==> config.mk <==
export PLATFORM = ihp-sg13g2
export DESIGN_NAME = hello_scroller
export DESIGN_NICKNAME = d
export VERILOG_FILES = /design/src/rtl/hello_scroll_pkg.sv /design/src/rtl/scroll_tick.sv /design/src/rtl/hello_scroller.sv
export SDC_FILE = /design/constraint.sdc
export NUM_CORES = 1
export LEC_CHECK = 0
export BUFFER_PORTS_ARGS = -buffer_cell sg13g2_buf_2
export CAP_MARGIN = 0
export CORE_UTILIZATION = 47
export DETAILED_ROUTE_END_ITERATION = 6
export PLACE_DENSITY_LB_ADDON = 0.12
export SLEW_MARGIN = 20
export SYNTH_ARGS = -nofsm -noshare
export SYNTH_HDL_FRONTEND = slang
export SYNTH_SLANG_ARGS = --single-unit
export TNS_END_PERCENT = 100
==> constraint.sdc <==
create_clock -name clk -period 3.04 [get_ports clk]
set_clock_uncertainty 0.1 [all_clocks]
set_input_delay 0.152 -clock clk [delete_from_list [all_inputs] [get_ports clk]]
set_output_delay 0.152 -clock clk [all_outputs]
set_load 0.05 [all_outputs]
==> src/rtl/hello_scroll_pkg.sv <==
// ============================================================================
// Module : hello_scroll_pkg
// Brief  : Shared types and character codes for the HELLO scroller.
// Rev    : 1.0  initial release
// ============================================================================
`default_nettype none

package hello_scroll_pkg;

    typedef logic [1:0] char_t;

    typedef enum logic [1:0] {
        IDLE   = 2'd0,
        SCROLL = 2'd1,
        HOLD   = 2'd2
    } state_t;

    localparam char_t CH_H = 2'b00;
    localparam char_t CH_E = 2'b01;
    localparam char_t CH_L = 2'b10;
    localparam char_t CH_O = 2'b11;

endpackage

`default_nettype wire

==> src/rtl/scroll_tick.sv <==
// ============================================================================
// Module : scroll_tick
// Brief  : Scroll-step prescaler; pulses tick at terminal count while enabled.
// Rev    : 1.0  initial release
// ============================================================================
`default_nettype none

module scroll_tick
    import hello_scroll_pkg::*;
#(
    parameter int TICK_DIV = 25_000_000
) (
    input  logic clk,
    input  logic reset,
    input  logic en,
    input  logic clr,
    output logic tick
);

    localparam int            CW   = $clog2(TICK_DIV);
    localparam logic [CW-1:0] TERM = CW'(TICK_DIV - 1);

    logic [CW-1:0] cnt_q;
    logic [CW-1:0] cnt_d;

    // clr wins over en so a fresh start always begins a full period
    always_comb begin
        tick  = en && (cnt_q == TERM);
        cnt_d = cnt_q;
        if (clr) begin
            cnt_d = '0;
        end else if (en) begin
            cnt_d = tick ? '0 : cnt_q + 1'b1;
        end
    end

    always_ff @(posedge clk or posedge reset) begin
        if (reset) begin
            cnt_q <= '0;
        end else begin
            cnt_q <= cnt_d;
        end
    end

endmodule

`default_nettype wire

==> src/rtl/hello_scroller.sv <==
// ============================================================================
// Module : hello_scroller
// Brief  : Loads a short message and scrolls it leftward across 7-seg digits.
// Rev    : 1.0  initial release
// ============================================================================
`default_nettype none

module hello_scroller
    import hello_scroll_pkg::*;
#(
    parameter int NUM_DISP = 5,
    parameter int MSG_LEN  = 8,
    parameter int TICK_DIV = 25_000_000
) (
    input  logic                  clk,
    input  logic                  reset,
    input  logic                  start,
    input  logic                  stop,
    input  logic                  wr_valid,
    input  logic [1:0]            wr_char,
    output logic                  wr_ready,
    output logic [2*NUM_DISP-1:0] disp_char,
    output logic [NUM_DISP-1:0]   disp_blank,
    output logic                  busy,
    output logic                  wrap
);

    localparam int            OW       = $clog2(MSG_LEN);
    localparam int            PW       = $clog2(MSG_LEN + 1);
    localparam logic [PW-1:0] PTR_FULL = PW'(MSG_LEN);
    localparam logic [OW-1:0] OFF_LAST = OW'(MSG_LEN - 1);
    localparam logic [OW:0]   LEN_EXT  = (OW + 1)'(MSG_LEN);

    state_t        state_q,  state_d;
    logic [PW-1:0] wr_ptr_q, wr_ptr_d;
    logic [OW-1:0] offset_q, offset_d;
    logic          wrap_q,   wrap_d;
    char_t         msg_q [MSG_LEN];

    logic tick;
    logic tick_en;
    logic tick_clr;
    logic wr_en;
    logic buf_full;

    assign buf_full = (wr_ptr_q == PTR_FULL);
    assign wr_ready = (state_q == IDLE) && (wr_ptr_q < PTR_FULL);
    assign busy     = (state_q != IDLE);
    assign wrap     = wrap_q;
    assign wr_en    = wr_valid && wr_ready;
    // Prescaler freezes in the cycle stop is seen, so no step races the pause
    assign tick_en  = (state_q == SCROLL) && !stop;

    scroll_tick #(
        .TICK_DIV (TICK_DIV)
    ) u_tick (
        .clk   (clk),
        .reset (reset),
        .en    (tick_en),
        .clr   (tick_clr),
        .tick  (tick)
    );

    always_comb begin
        state_d  = state_q;
        wr_ptr_d = wr_ptr_q;
        offset_d = offset_q;
        wrap_d   = 1'b0;
        tick_clr = 1'b0;
        case (state_q)
            IDLE: begin
                if (wr_en) begin
                    wr_ptr_d = wr_ptr_q + 1'b1;
                end
                if (!stop && start && buf_full) begin
                    state_d  = SCROLL;
                    offset_d = '0;
                    tick_clr = 1'b1;
                end
            end
            SCROLL: begin
                if (stop) begin
                    state_d = HOLD;
                end else if (tick) begin
                    if (offset_q == OFF_LAST) begin
                        offset_d = '0;
                        wrap_d   = 1'b1;
                    end else begin
                        offset_d = offset_q + 1'b1;
                    end
                end
            end
            HOLD: begin
                if (stop) begin
                    state_d  = IDLE;
                    wr_ptr_d = '0;
                end else if (start) begin
                    state_d = SCROLL;
                end
            end
            default: state_d = IDLE;
        endcase
    end

    always_ff @(posedge clk or posedge reset) begin
        if (reset) begin
            state_q  <= IDLE;
            wr_ptr_q <= '0;
            offset_q <= '0;
            wrap_q   <= 1'b0;
        end else begin
            state_q  <= state_d;
            wr_ptr_q <= wr_ptr_d;
            offset_q <= offset_d;
            wrap_q   <= wrap_d;
        end
    end

    // Message storage carries no reset; it is only shown once fully loaded
    always_ff @(posedge clk) begin
        if (wr_en) begin
            msg_q[wr_ptr_q[OW-1:0]] <= wr_char;
        end
    end

    // offset < MSG_LEN and distance < MSG_LEN, so one conditional subtract suffices
    for (genvar i = 0; i < NUM_DISP; i++) begin : g_disp
        localparam logic [OW:0] DIST = (OW + 1)'(NUM_DISP - 1 - i);
        logic [OW:0]   sum;
        logic [OW-1:0] idx;
        assign sum              = {1'b0, offset_q} + DIST;
        assign idx              = (sum >= LEN_EXT) ? OW'(sum - LEN_EXT) : sum[OW-1:0];
        assign disp_char[2*i+:2] = busy ? msg_q[idx] : 2'b00;
        assign disp_blank[i]    = ~busy;
    end

endmodule

`default_nettype wire

==> key figures, run 1 <==
CTS
  • TritonCTS Buffers: 9
  • Root Driver: buf_4
  • Skew-Pair Late Insertion Delay: approximately 0.24 ns
  • Max H-tree Level: 3
  • Bufs on Longest Clock Path: 2
  • Setup bufs post-CTS: 0
  • Clock slew at reported path FFs: approximately 0.05 ns
  • # hold bufs at CTS: 0
  • Clock sink count: a little over 50
  • Post-cts sizing count: 0
  • CTS tree: done

Floorplanning
  • IO Pins: 25
  • Starting Density: 49.1%
  • Die W: 145 um
  • Cell row count: 28
  • Die Y: 145 um
  • Core ar.: 11600 um^2
  • Well Taps: 0
  • Die ar.: between 20000 and 25000 um^2

Timing
  • Final Hold Violating Endpoints: 0
  • Final TNS setup: 0 ns
  • Setup repair after global routing missed its margin: no
  • Maximum clock frequency: ~540 MHz
  • Minimum clock period: about 1.8 ns
  • Pins over their slew limit: 0
  • Post-route setup slack: between 1 and 1.5 ns
  • Worst-margin pin slew: between 0.3 and 0.4 ns
  • Pins over their fanout limit: 0
  • Worst slew margin: ~84%
  • Final worst-path cycle share: between 60 and 70%
  • Setup-failing EPs final: 0

Setup path
  • Critical Path AT: 1.59 ns
  • Crit path max fanout: 7
  • Worst R2R Setup Slack: between 1 and 1.5 ns
  • Critical path launch point type: flip-flop
  • Worst Setup Path Type: flip-flop to output pin
  • Critical Path Sink Type: output pin
  • Worst endpoint required time: 2.79 ns

Routing
  • Initial detailed-routing violation count: between 80 and 90
  • DR WL Metal4: 52 um
  • Vias/cell: ~6.2
  • Via count of the routed design: 2452
  • Drt total wl: around 9100 um
  • 1st-pass router iterations: 4
  • Routed wire per std cell: around 23 um
  • Wire length on Metal2: roughly 4700 um
  • Final ANT Viol Nets: 0
  • Wire length on Metal3: approximately 4400 um
  • DRC Markers: 0

Logic synthesis
  • Simple logic cell fraction of the synthesized area: roughly a quarter
  • Post-synth top area share: between 40% and 50%
  • Cell Area, Synth: approximately 5700 um^2
  • Post-synthesis compound-gate area fraction: under 10%
  • Cell taking the most area after synthesis: dfrbpq_1
  • Total number of yosys warnings: 1
  • Mux cell area share after synthesis: 15.3%
  • Post-Synthesis Cells: ~340
  • Sequential-to-total area share from yosys stat: between 40% and 50%
  • Seq cells post-synth: about 50
  • Post-synth cell types: 31
  • Avg Cell Area, Syn: approximately 17 um^2
  • Main combinational cell family by area after synthesis: simple AND/OR/NAND/NOR gates
  • Commonest cells in the netlist: dfrbpq_1 (51), nor2_1 (51), nand2_1 (29), mux2_1 (25), nand3_1 (20)
  • XOR/XNOR share of the synthesized area: 4.59%
  • Ys flop type: dfrbpq_1
  • Area contributors post-synth: dfrbpq_1 (44%), mux2_1 (8.0%), mux4_1 (7.4%)

Global route
  • Total global routing overflow: 0
  • Largest net degree at the start of global routing: 9
  • Total track usage: approximately 6.2%
  • Initial antenna violation count: 0
  • First-pass GRT wire length: about 15000 um
  • Vias in the first global route: 2587

Power and ir drop
  • Maximum vdd drop: 0.00423 V
  • Total Power: 2.41 mW
  • Leakage: between 300 and 400 nW
  • PwrDens: ~390 nW/um^2

Final layout
  • Nets: 400
  • Area of the multi-input gates: approximately 2900 um^2
  • Diodes inserted: 0
  • Ratio of cells with drive above 1 in the final layout: around a tenth
  • FF/Latch Area: 2500 um^2
  • Area grow syn2layout: 8.64%
  • Layout fillers: a little under 700

Worst hold path
  • Worst hold path class: primary input to flip-flop

Place
  • Pre-CTS WS: approximately 1.4 ns
  • Routability congestion estimate: 0.486
  • HPWL Detailed: slightly above 7000 um
  • Port buffer count: 24

Run status
  • Status: complete, no violations

Job
  • Max Cap Viol: 0
where the power goes:
group          internal (mW)  switching (mW)  total (mW)
clock network          0.114           0.144       0.258
logic                  0.401           0.440       0.841
registers               1.17           0.139        1.31
total                   1.69           0.723        2.41
kinds of logic after synthesis:
group	count (synthesis)
AND/OR/NAND/NOR	168
buffers and inverters	34
other	1
XOR/XNOR	18
flip-flops	51
AO/OA/AOI/OAI	30
multiplexers	36
registers in the layout, summed over array words and instances, names as in the netlist:
register,count
u_tick.cnt_q,25
msg_q,16
wrap,1
offset_q,3
wr_ptr_q,4
state_q,2
final timing paths:
kind	startpoint	depth (start not counted)	endpoint
min reg2reg	u_tick.cnt_q[24]	2	u_tick.cnt_q[24]
max reg2reg	u_tick.cnt_q[13]	6	u_tick.cnt_q[16]
min in group asynchronous	reset	2	u_tick.cnt_q[0]
min	start	3	state_q[0]
max in group asynchronous	reset	4	offset_q[2]
max	offset_q[1]	7	disp_char[6]
cell type report:
class                      count  area share (%)
timing repair buffer          44            5.87
inverter                      19            1.70
clock buffer                   9            2.11
sequential                    51            40.4
multi-input combinational    252            47.6
clock inverter                 5           0.440
tie                           16            1.88
cell usage in the layout (no fill, tap or decap):
cell type	netlist	final
or2_1	3	3
nand2_1	29	29
nor3_1	5	5
inv_1	18	23
buf_1	10	20
nor2b_1	2	2
nand3_1	20	20
nor4_2	3	3
o21ai_1	10	10
xnor2_1	6	6
a21oi_1	12	12
a21o_1	1	1
inv_2	1	1
nand4_1	19	19
nand2b_1	7	7
buf_4	1	9
and3_1	4	4
and4_1	4	4
xor2_1	12	12
dfrbpq_1	51	51
and2_1	8	8
buf_2	3	24
a22oi_1	7	7
nand3b_1	5	5
mux4_1	11	11
nor2_1	51	51
nor2_2	4	4
mux2_1	25	25
nor4_1	4	4
tiehi	1	16
per-layer routing:
metal | share of wire [%] | global-route usage (%)
Metal3 | 48 | 10.3
Metal4 | 0.57 | 0
Metal5 | 0 | 0
Metal2 | 51 | 15.1
worst max-delay path, stage by stage (launching register included):
cell and delay [ns]:
dfrbpq_1 0.20, buf_1 0.15, buf_1 0.19, nand2_1 0.14, xnor2_1 0.19, mux4_1 0.28, and2_1 0.08, buf_2 0.13
per-stage QoR:
step | hold slack (ns) | cell area, um^2 | instances | utilization [%]
6_report | 0.0235 | 6180 | 396 | 53.4
5_1_grt | 0.0161 | 6180 | 396 | 53.4
4_1_cts | 0.0162 | 6180 | 396 | 53.4
3_5_place_dp | 0.219 | 6030 | 382 | 52.0
3_3_place_gp | 0.210 | 6030 | 382 | 52.0
2_1_floorplan | 0.162 | 5800 | 353 | -
No activity file was read; power rests on OpenSTA's default activity.
==> run 2: changes to the inputs <==
ABC_AREA = 1   (was default)
clock period = 1.5 ns   (was 3.04 ns; I/O delays follow)
==> key figures, run 2 <==
Final layout
  • Most common cell after layout, fill and taps aside: nand2_1
  • Finished Layout Cells: 484 (+22%)
  • Most frequent cells in the layout: nand2_1 (66), inv_1 (53), o21ai_1 (49)
  • Largest Register: u_tick.cnt_q
  • FF/Latch Area: 2510 um^2 (+0.44%)
  • Ratio of cells with drive above 1 in the final layout: 18.0% (+7.6 points)
  • Nets: 488 (+22%)
  • Diodes inserted: 0 (unchanged)
  • Layout fillers: 639 (-5.5%)
  • Area of the multi-input gates: 2490 um^2 (-15%)
  • Post-route cell area: 6290 um^2 (+1.7%)
  • Area grow syn2layout: 18.3%
  • Max reg flops: 25 (unchanged)

Logic synthesis
  • Sequential-to-total area share from yosys stat: 47.0% (+3.1 points)
  • Post-synth top area share: 47.0% (+3.1 points)
  • Mux cell area share after synthesis: 1.02% (-14 points)
  • Total number of yosys warnings: 1 (unchanged)
  • Area contributors post-synth: dfrbpq_1 (47%), nand2_1 (9.3%), o21ai_1 (8.4%)
  • Cell taking the most area after synthesis: dfrbpq_1
  • Main combinational cell family by area after synthesis: simple AND/OR/NAND/NOR gates
  • Seq cells post-synth: 51 (unchanged)
  • Post-Synthesis Cells: 392 (+16%)
  • Cell Area, Synth: 5320 um^2 (-6.6%)
  • Commonest cells in the netlist: nand2_1 (68), inv_1 (53), dfrbpq_1 (51), o21ai_1 (49), nor2_1 (36)
  • Post-synthesis compound-gate area fraction: 15.5% (+10 points)
  • Most frequent cell after synthesis: nand2_1
  • XOR/XNOR share of the synthesized area: 0.819% (-3.8 points)
  • Ys flop type: dfrbpq_1
  • Simple logic cell fraction of the synthesized area: 28.2% (+1.5 points)
  • Avg Cell Area, Syn: 13.6 um^2 (-19%)
  • Post-synth cell types: 28 (-9.7%)

Floorplanning
  • Well Taps: 0 (unchanged)
  • IO Pins: 25 (unchanged)
  • Die Y: 141 um (-2.5%)
  • Cell row count: 27 (-3.6%)
  • Die ar.: 20000 um^2 (-5.0%)
  • Core ar.: 10800 um^2 (-6.5%)
  • Starting Density: 49.1% (about the same)
  • Die W: 141 um (-2.5%)

Power and ir drop
  • Reg power frac: 52.9% (-1.6 points)
  • Gate power share: 36.7% (+1.8 points)
  • Clk network pwr share: 10.3% (-0.4 points)
  • Maximum vdd drop: 0.0118 V (+180%)
  • Switch Pwr: 1.73 mW (+140%)
  • Leakage: 305 nW (-15%)
  • Internal cell power: 3.37 mW (+99%)
  • Sw frac: 33.9% (+4.0 points)
  • PwrDens: 810 nW/um^2 (+110%)

CTS
  • Root Driver: buf_4
  • Max H-tree Level: 3 (unchanged)
  • Clock slew at reported path FFs: 0.05 ns (about the same)
  • Bufs on Longest Clock Path: 2 (unchanged)
  • Skew-Pair Late Insertion Delay: 0.23 ns (about the same)
  • CTS tree: done
  • TritonCTS Buffers: 9 (unchanged)
  • Clock sink count: 51 (unchanged)

Global route
  • Largest net degree at the start of global routing: 9 (unchanged)
  • Most Crowded Layer GR: Metal2
  • Total track usage: 6.74% (+0.54 points)
  • Metal2 GRT Util: 15.3% (+0.29 points)
  • Total global routing overflow: 0 (unchanged)
  • Initial antenna violation count: 0 (unchanged)
  • Vias in the first global route: 2749 (+6.3%)
  • Metal3 Resource Use GR: 11.9% (+1.7 points)
  • GRT Metal4 Usage: 0% (unchanged)
  • First-pass GRT wire length: 15600 um (+2.8%)

Worst hold path
  • Hold_sp: stop
  • Worst Hold Path EP: state_q[0]
  • Hold Crit Depth: 4 (+1)
  • Worst hold path class: primary input to flip-flop

Timing
  • Setup-failing EPs final: 0 (unchanged)
  • Worst-margin pin slew: 0.259 ns (-0.140 ns)
  • Minimum clock period: 1.43 ns
  • Maximum clock frequency: between 700 and 800 MHz
  • Worst slew margin: 89.7% (+5.6 points)
  • Pins over their fanout limit: 0 (unchanged)
  • Final Hold Violating Endpoints: 0 (unchanged)
  • Pins over their slew limit: 0 (unchanged)
  • Setup repair after global routing missed its margin: yes
  • Final worst-path cycle share: between 90% and 100%

Routing
  • Drt total wl: 9500 um (+4.3%)
  • 1st-pass router iterations: 4 (unchanged)
  • Initial detailed-routing violation count: 162 (+91%)
  • Wire length on Metal2: 4840 um (+3.8%)
  • Via count of the routed design: 2735 (+12%)
  • DRC Markers: 0 (unchanged)
  • Routed wire per std cell: 19.6 um (-15%)
  • Wire length on Metal3: 4490 um (+2.4%)
  • Final ANT Viol Nets: 0 (unchanged)
  • Vias/cell: 5.65 (-8.7%)
  • DR WL Metal4: 162 um (+210%)

Place
  • HPWL Detailed: 7390 um (+3.1%)
  • Placed inst area: 5860 um^2 (-2.8%)
  • Routability congestion estimate: 0.474 (-2.5%)
  • Placed Instances: 459 (+20%)
  • Port buffer count: 24 (unchanged)

Setup path
  • Launching point of the worst reg2reg path: u_tick.cnt_q[1]
  • Crit path max fanout: 2 (-5)
  • R2R cell count: 10 (+4)
  • Critical Path Sink Type: flip-flop
  • Critical path launch point type: flip-flop
  • Worst R2R Setup Slack: 0.07 ns (-1.35 ns)
  • Worst endpoint required time: 1.51 ns (-1.28 ns)
  • Critical Path AT: 1.44 ns (-0.15 ns)
  • Worst R2R End: u_tick.cnt_q[22]
  • Worst Setup Path Type: flip-flop to flip-flop

Run status
  • Status: complete, no violations

Job
  • Max Cap Viol: 0 (unchanged)
[run 2: changes by cell type after synthesis, sizes merged, moves of 9 or more]
cell,delta
xor2,-12
nand4,-12
o21ai,+39
mux2,-22
a21oi,+18
inv,+35
mux4,-11
nor3,+9
nand2,+42
nor2,-16
[run 2: per-layer routing]
metal   share of wire, %  vias to the layer above
Metal2                51                     1215
Metal1                 -                     1491
Metal4               1.7                        0
Metal5                 0                        -
Metal3                47                       29
[run 2: layout make-up]
type                    count  share of cell area [%]
clock buffers               9                    2.08
inverters                  54                    4.85
flip-flops and latches     51                    39.9
repair buffers             76                    11.2
clock inverters             5                   0.433
tie cells                  16                    1.85
multi-input cells         273                    39.7
[run 2: power by group through the flow]
stage | clock network [mW] | logic [mW] | registers (mW)
3_5_place_dp | 0 | 1.75 | 2.71
4_1_cts | 0.547 | 1.78 | 2.68
2_1_floorplan | 0 | 1.30 | 2.64
6_report | 0.527 | 1.87 | 2.70
3_3_place_gp | 0 | 1.74 | 2.70
5_1_grt | 0.601 | 2.06 | 2.74
[run 2: critical path, cell delays in order, from the launching register on]
cell      delay, ns
dfrbpq_2       0.20
nand2_2        0.06
nor2_2         0.07
nand3_1        0.11
nor3_2         0.12
nand4_1        0.18
nor3_2         0.12
buf_1          0.10
nand3_1        0.09
nand2_1        0.06
nor2b_2        0.10
[run 2: worst max-delay path by stage]
stage | start | to | slack [ns] | cells past startpoint
after floorplan | u_tick.cnt_q[0] | u_tick.cnt_q[22] | -0.003 | 9
after global placement | u_tick.cnt_q[5] | u_tick.cnt_q[20] | 0.02 | 11
after detailed placement | u_tick.cnt_q[2] | u_tick.cnt_q[20] | -0.07 | 10
after CTS | u_tick.cnt_q[3] | u_tick.cnt_q[23] | 0.002 | 11
after global routing | state_q[1] | msg_q[2][1] | -0.06 | 8
final | u_tick.cnt_q[1] | u_tick.cnt_q[22] | 0.07 | 10
[run 2: cell families after synthesis]
| family | count (synthesis) |
|---|---|
| buffers and inverters | 67 |
| XOR/XNOR | 3 |
| AO/OA/AOI/OAI | 87 |
| flip-flops | 51 |
| other | 1 |
| AND/OR/NAND/NOR | 180 |
| multiplexers | 3 |
[run 2: timing repair]
action / 4_1_cts / 5_1_grt
resized for setup: 8 / 36
endpoints found under the hold margin: 1 / 0
hold buffers: 1 / 0
setup buffers: 3 / 7
setup endpoints to repair: 11 / 51
pin swaps: 5 / 13
gates cloned: 0 / 0
[run 2: metrics by stage]
| step | utilization (%) | power, mW | setup TNS (ns) | hold WS (ns) | worst slack, ns |
|---|---|---|---|---|---|
| 2_1_floorplan | - | 3.93 | -0.00320 | 0.116 | -0.00320 |
| 3_3_place_gp | 54.1 | 4.43 | 0 | 0.181 | 0.0151 |
| 3_5_place_dp | 54.1 | 4.47 | -0.228 | 0.182 | -0.0743 |
| 4_1_cts | 56.1 | 5.01 | 0 | 0.0129 | 0.00237 |
| 5_1_grt | 58.1 | 5.40 | -0.682 | 0.0184 | -0.0604 |
| 6_report | 58.1 | 5.10 | 0 | 0.0297 | 0.0723 |
==> run 3: changes to the inputs <==
ABC_AREA = default   (was 1)
REMOVE_ABC_BUFFERS = 1   (was default)
==> key figures, run 3 (same netlist as run 1, synthesis figures left out) <==
Run status
  • Status: complete, no violations

CTS
  • Root Driver: buf_4
  • Skew-Pair Late Insertion Delay: 0.23 ns (about the same)
  • Bufs on Longest Clock Path: 2 (unchanged)
  • TritonCTS Buffers: 9 (unchanged)
  • Max H-tree Level: 3 (unchanged)
  • Clock slew at reported path FFs: 0.05 ns (about the same)
  • Clock sink count: 51 (unchanged)
  • CTS tree: done

Routing
  • Final ANT Viol Nets: 0 (unchanged)
  • DRC Markers: 0 (unchanged)
  • Via count of the routed design: 2608 (-4.6%)
  • Drt total wl: 9810 um (+3.3%)
  • 1st-pass router iterations: 4 (unchanged)
  • Vias/cell: 6.12 (+8.3%)
  • Initial detailed-routing violation count: 113 (-30%)
  • Routed wire per std cell: 23.0 um (+17%)

Setup path
  • Critical Path AT: 1.23 ns (-0.21 ns)
  • Crit path max fanout: 8 (+6)
  • Critical Path Sink Type: output pin
  • Critical path launch point type: flip-flop
  • Worst endpoint required time: 1.32 ns (-0.19 ns)
  • Worst Setup Path Type: flip-flop to output pin

Floorplanning
  • IO Pins: 25 (unchanged)
  • Die Y: 145 um (+2.6%)
  • Cell row count: 28 (+3.7%)
  • Core ar.: 11600 um^2 (+7.0%)
  • Die ar.: 21000 um^2 (+5.3%)
  • Starting Density: 49.1% (about the same)
  • Well Taps: 0 (unchanged)
  • Die W: 145 um (+2.6%)

Power and ir drop
  • Switch Pwr: 1.53 mW (-11%)
  • Maximum vdd drop: 0.00697 V (-41%)
  • Sw frac: 30.5% (-3.4 points)
  • Total Power: 5.02 mW (-1.6%)
  • Clk network pwr share: 10.6% (+0.3 points)
  • Internal cell power: 3.48 mW (+3.4%)
  • Reg power frac: 52.8% (about the same)
  • Gate power share: 36.7% (about the same)
  • Leakage: 345 nW (+13%)
  • PwrDens: 774 nW/um^2 (-4.4%)

Timing
  • Pins over their slew limit: 0 (unchanged)
  • Maximum clock frequency: 712 MHz (+1.7%)
  • Final Hold Violating Endpoints: 0 (unchanged)
  • Worst-margin pin slew: 0.268 ns (+0.00913 ns)
  • Final worst-path cycle share: 93.6% (-1.6 points)
  • Worst slew margin: 89.3% (-0.36 points)
  • Pins over their fanout limit: 0 (unchanged)
  • Minimum clock period: 1.40 ns (-0.0233 ns)
  • Final TNS setup: 0 ns (unchanged)
  • Setup-failing EPs final: 0 (unchanged)
  • Setup repair after global routing missed its margin: no

Global route
  • Total track usage: 6.65% (-0.088 points)
  • First-pass GRT wire length: 16500 um (+5.5%)
  • Initial antenna violation count: 0 (unchanged)
  • Largest net degree at the start of global routing: 9 (unchanged)
  • Total global routing overflow: 0 (unchanged)
  • Vias in the first global route: 2748 (-0.036%)

Place
  • Port buffer count: 24 (unchanged)
  • Routability congestion estimate: 0.480 (+1.2%)
  • Placed inst area: 6170 um^2 (+5.3%)
  • HPWL Detailed: 7680 um (+4.0%)

Final layout
  • Largest Register: u_tick.cnt_q
  • Post-route cell area: 6480 um^2 (+3.0%)
  • Nets: 430 (-12%)
  • Most common cell after layout, fill and taps aside: nor2_1
  • Area grow syn2layout: 13.8%
  • Ratio of cells with drive above 1 in the final layout: 11.5% (-6.5 points)
  • Final core utilization: 55.9% (-2.2 points)
  • Most frequent cells in the layout: nor2_1 (51), dfrbpq_1 (50), buf_1 (39)
  • Diodes inserted: 0 (unchanged)
  • Max reg flops: 25 (unchanged)

Job
  • Max Cap Viol: 0 (unchanged)

Worst hold path
  • Worst hold path class: primary input to asynchronous set/reset pin
-- run 3: per-stage QoR --
stage | worst slack, ns | instances | hold slack [ns]
after floorplan | -1.06 | 338 | 0.0277
after global placement | 0.123 | 401 | 0.168
after detailed placement | 0.103 | 401 | 0.175
after CTS | 0.0317 | 421 | 0.0703
after global routing | 0.00380 | 426 | 0.0614
final | 0.0955 | 426 | 0.0597
-- run 3: worst paths after layout --
check                                    to              from  slack [ns]  depth (start not counted)
max                            disp_char[6]       offset_q[1]         0.1                          5
min                        u_tick.cnt_q[15]             reset        0.06                          2
max reg2reg                u_tick.cnt_q[20]   u_tick.cnt_q[8]        0.13                          7
min reg2reg                u_tick.cnt_q[24]  u_tick.cnt_q[24]        0.22                          2
max in group asynchronous  u_tick.cnt_q[19]             reset        0.84                          4
min in group clk                wr_ptr_q[1]          wr_valid        0.10                          5
-- run 3: critical path: stages (launching register included) --
cell      delay (ns)
dfrbpq_2        0.24
nand2_1         0.12
xnor2_1         0.16
mux4_1          0.27
and2_1          0.08
buf_2           0.13
-- run 3: what timing repair did --
| item | 4_1_cts | 5_1_grt |
|---|---|---|
| setup endpoints to repair | 10 | 18 |
| endpoints found under the hold margin | 19 | 0 |
| hold buffers | 5 | 0 |
| pin swaps | 1 | 2 |
| setup buffers | 1 | 5 |
| resized for setup | 4 | 6 |
-- run 3: area by class of cell --
| type | count | area, um^2 |
|---|---|---|
| clock buffer | 9 | 131 |
| timing repair buffer | 74 | 653 |
| fill | 644 | 5110 |
| inverter | 19 | 107 |
| sequential | 51 | 2500 |
| multi-input combinational | 252 | 2940 |
| clock inverter | 5 | 27.2 |
| tie | 16 | 116 |
-- run 3: routing by layer --
layer / wire [um] / up-vias / global-route usage [%]
Metal5: 0 / - / 0
Metal4: 207 / 0 / 0
Metal3: 4670 / 36 / 11.0
Metal2: 4930 / 1175 / 16.2
Metal1: - / 1397 / -
-- run 3: power by group through the flow --
stage               clock (mW)  combinational [mW]  sequential [mW]
finish                   0.529                1.84             2.65
global route             0.597                2.01             2.70
CTS                      0.551                1.82             2.65
detailed placement           0                1.79             2.68
global placement             0                1.76             2.66
floorplan                    0                1.34             2.64
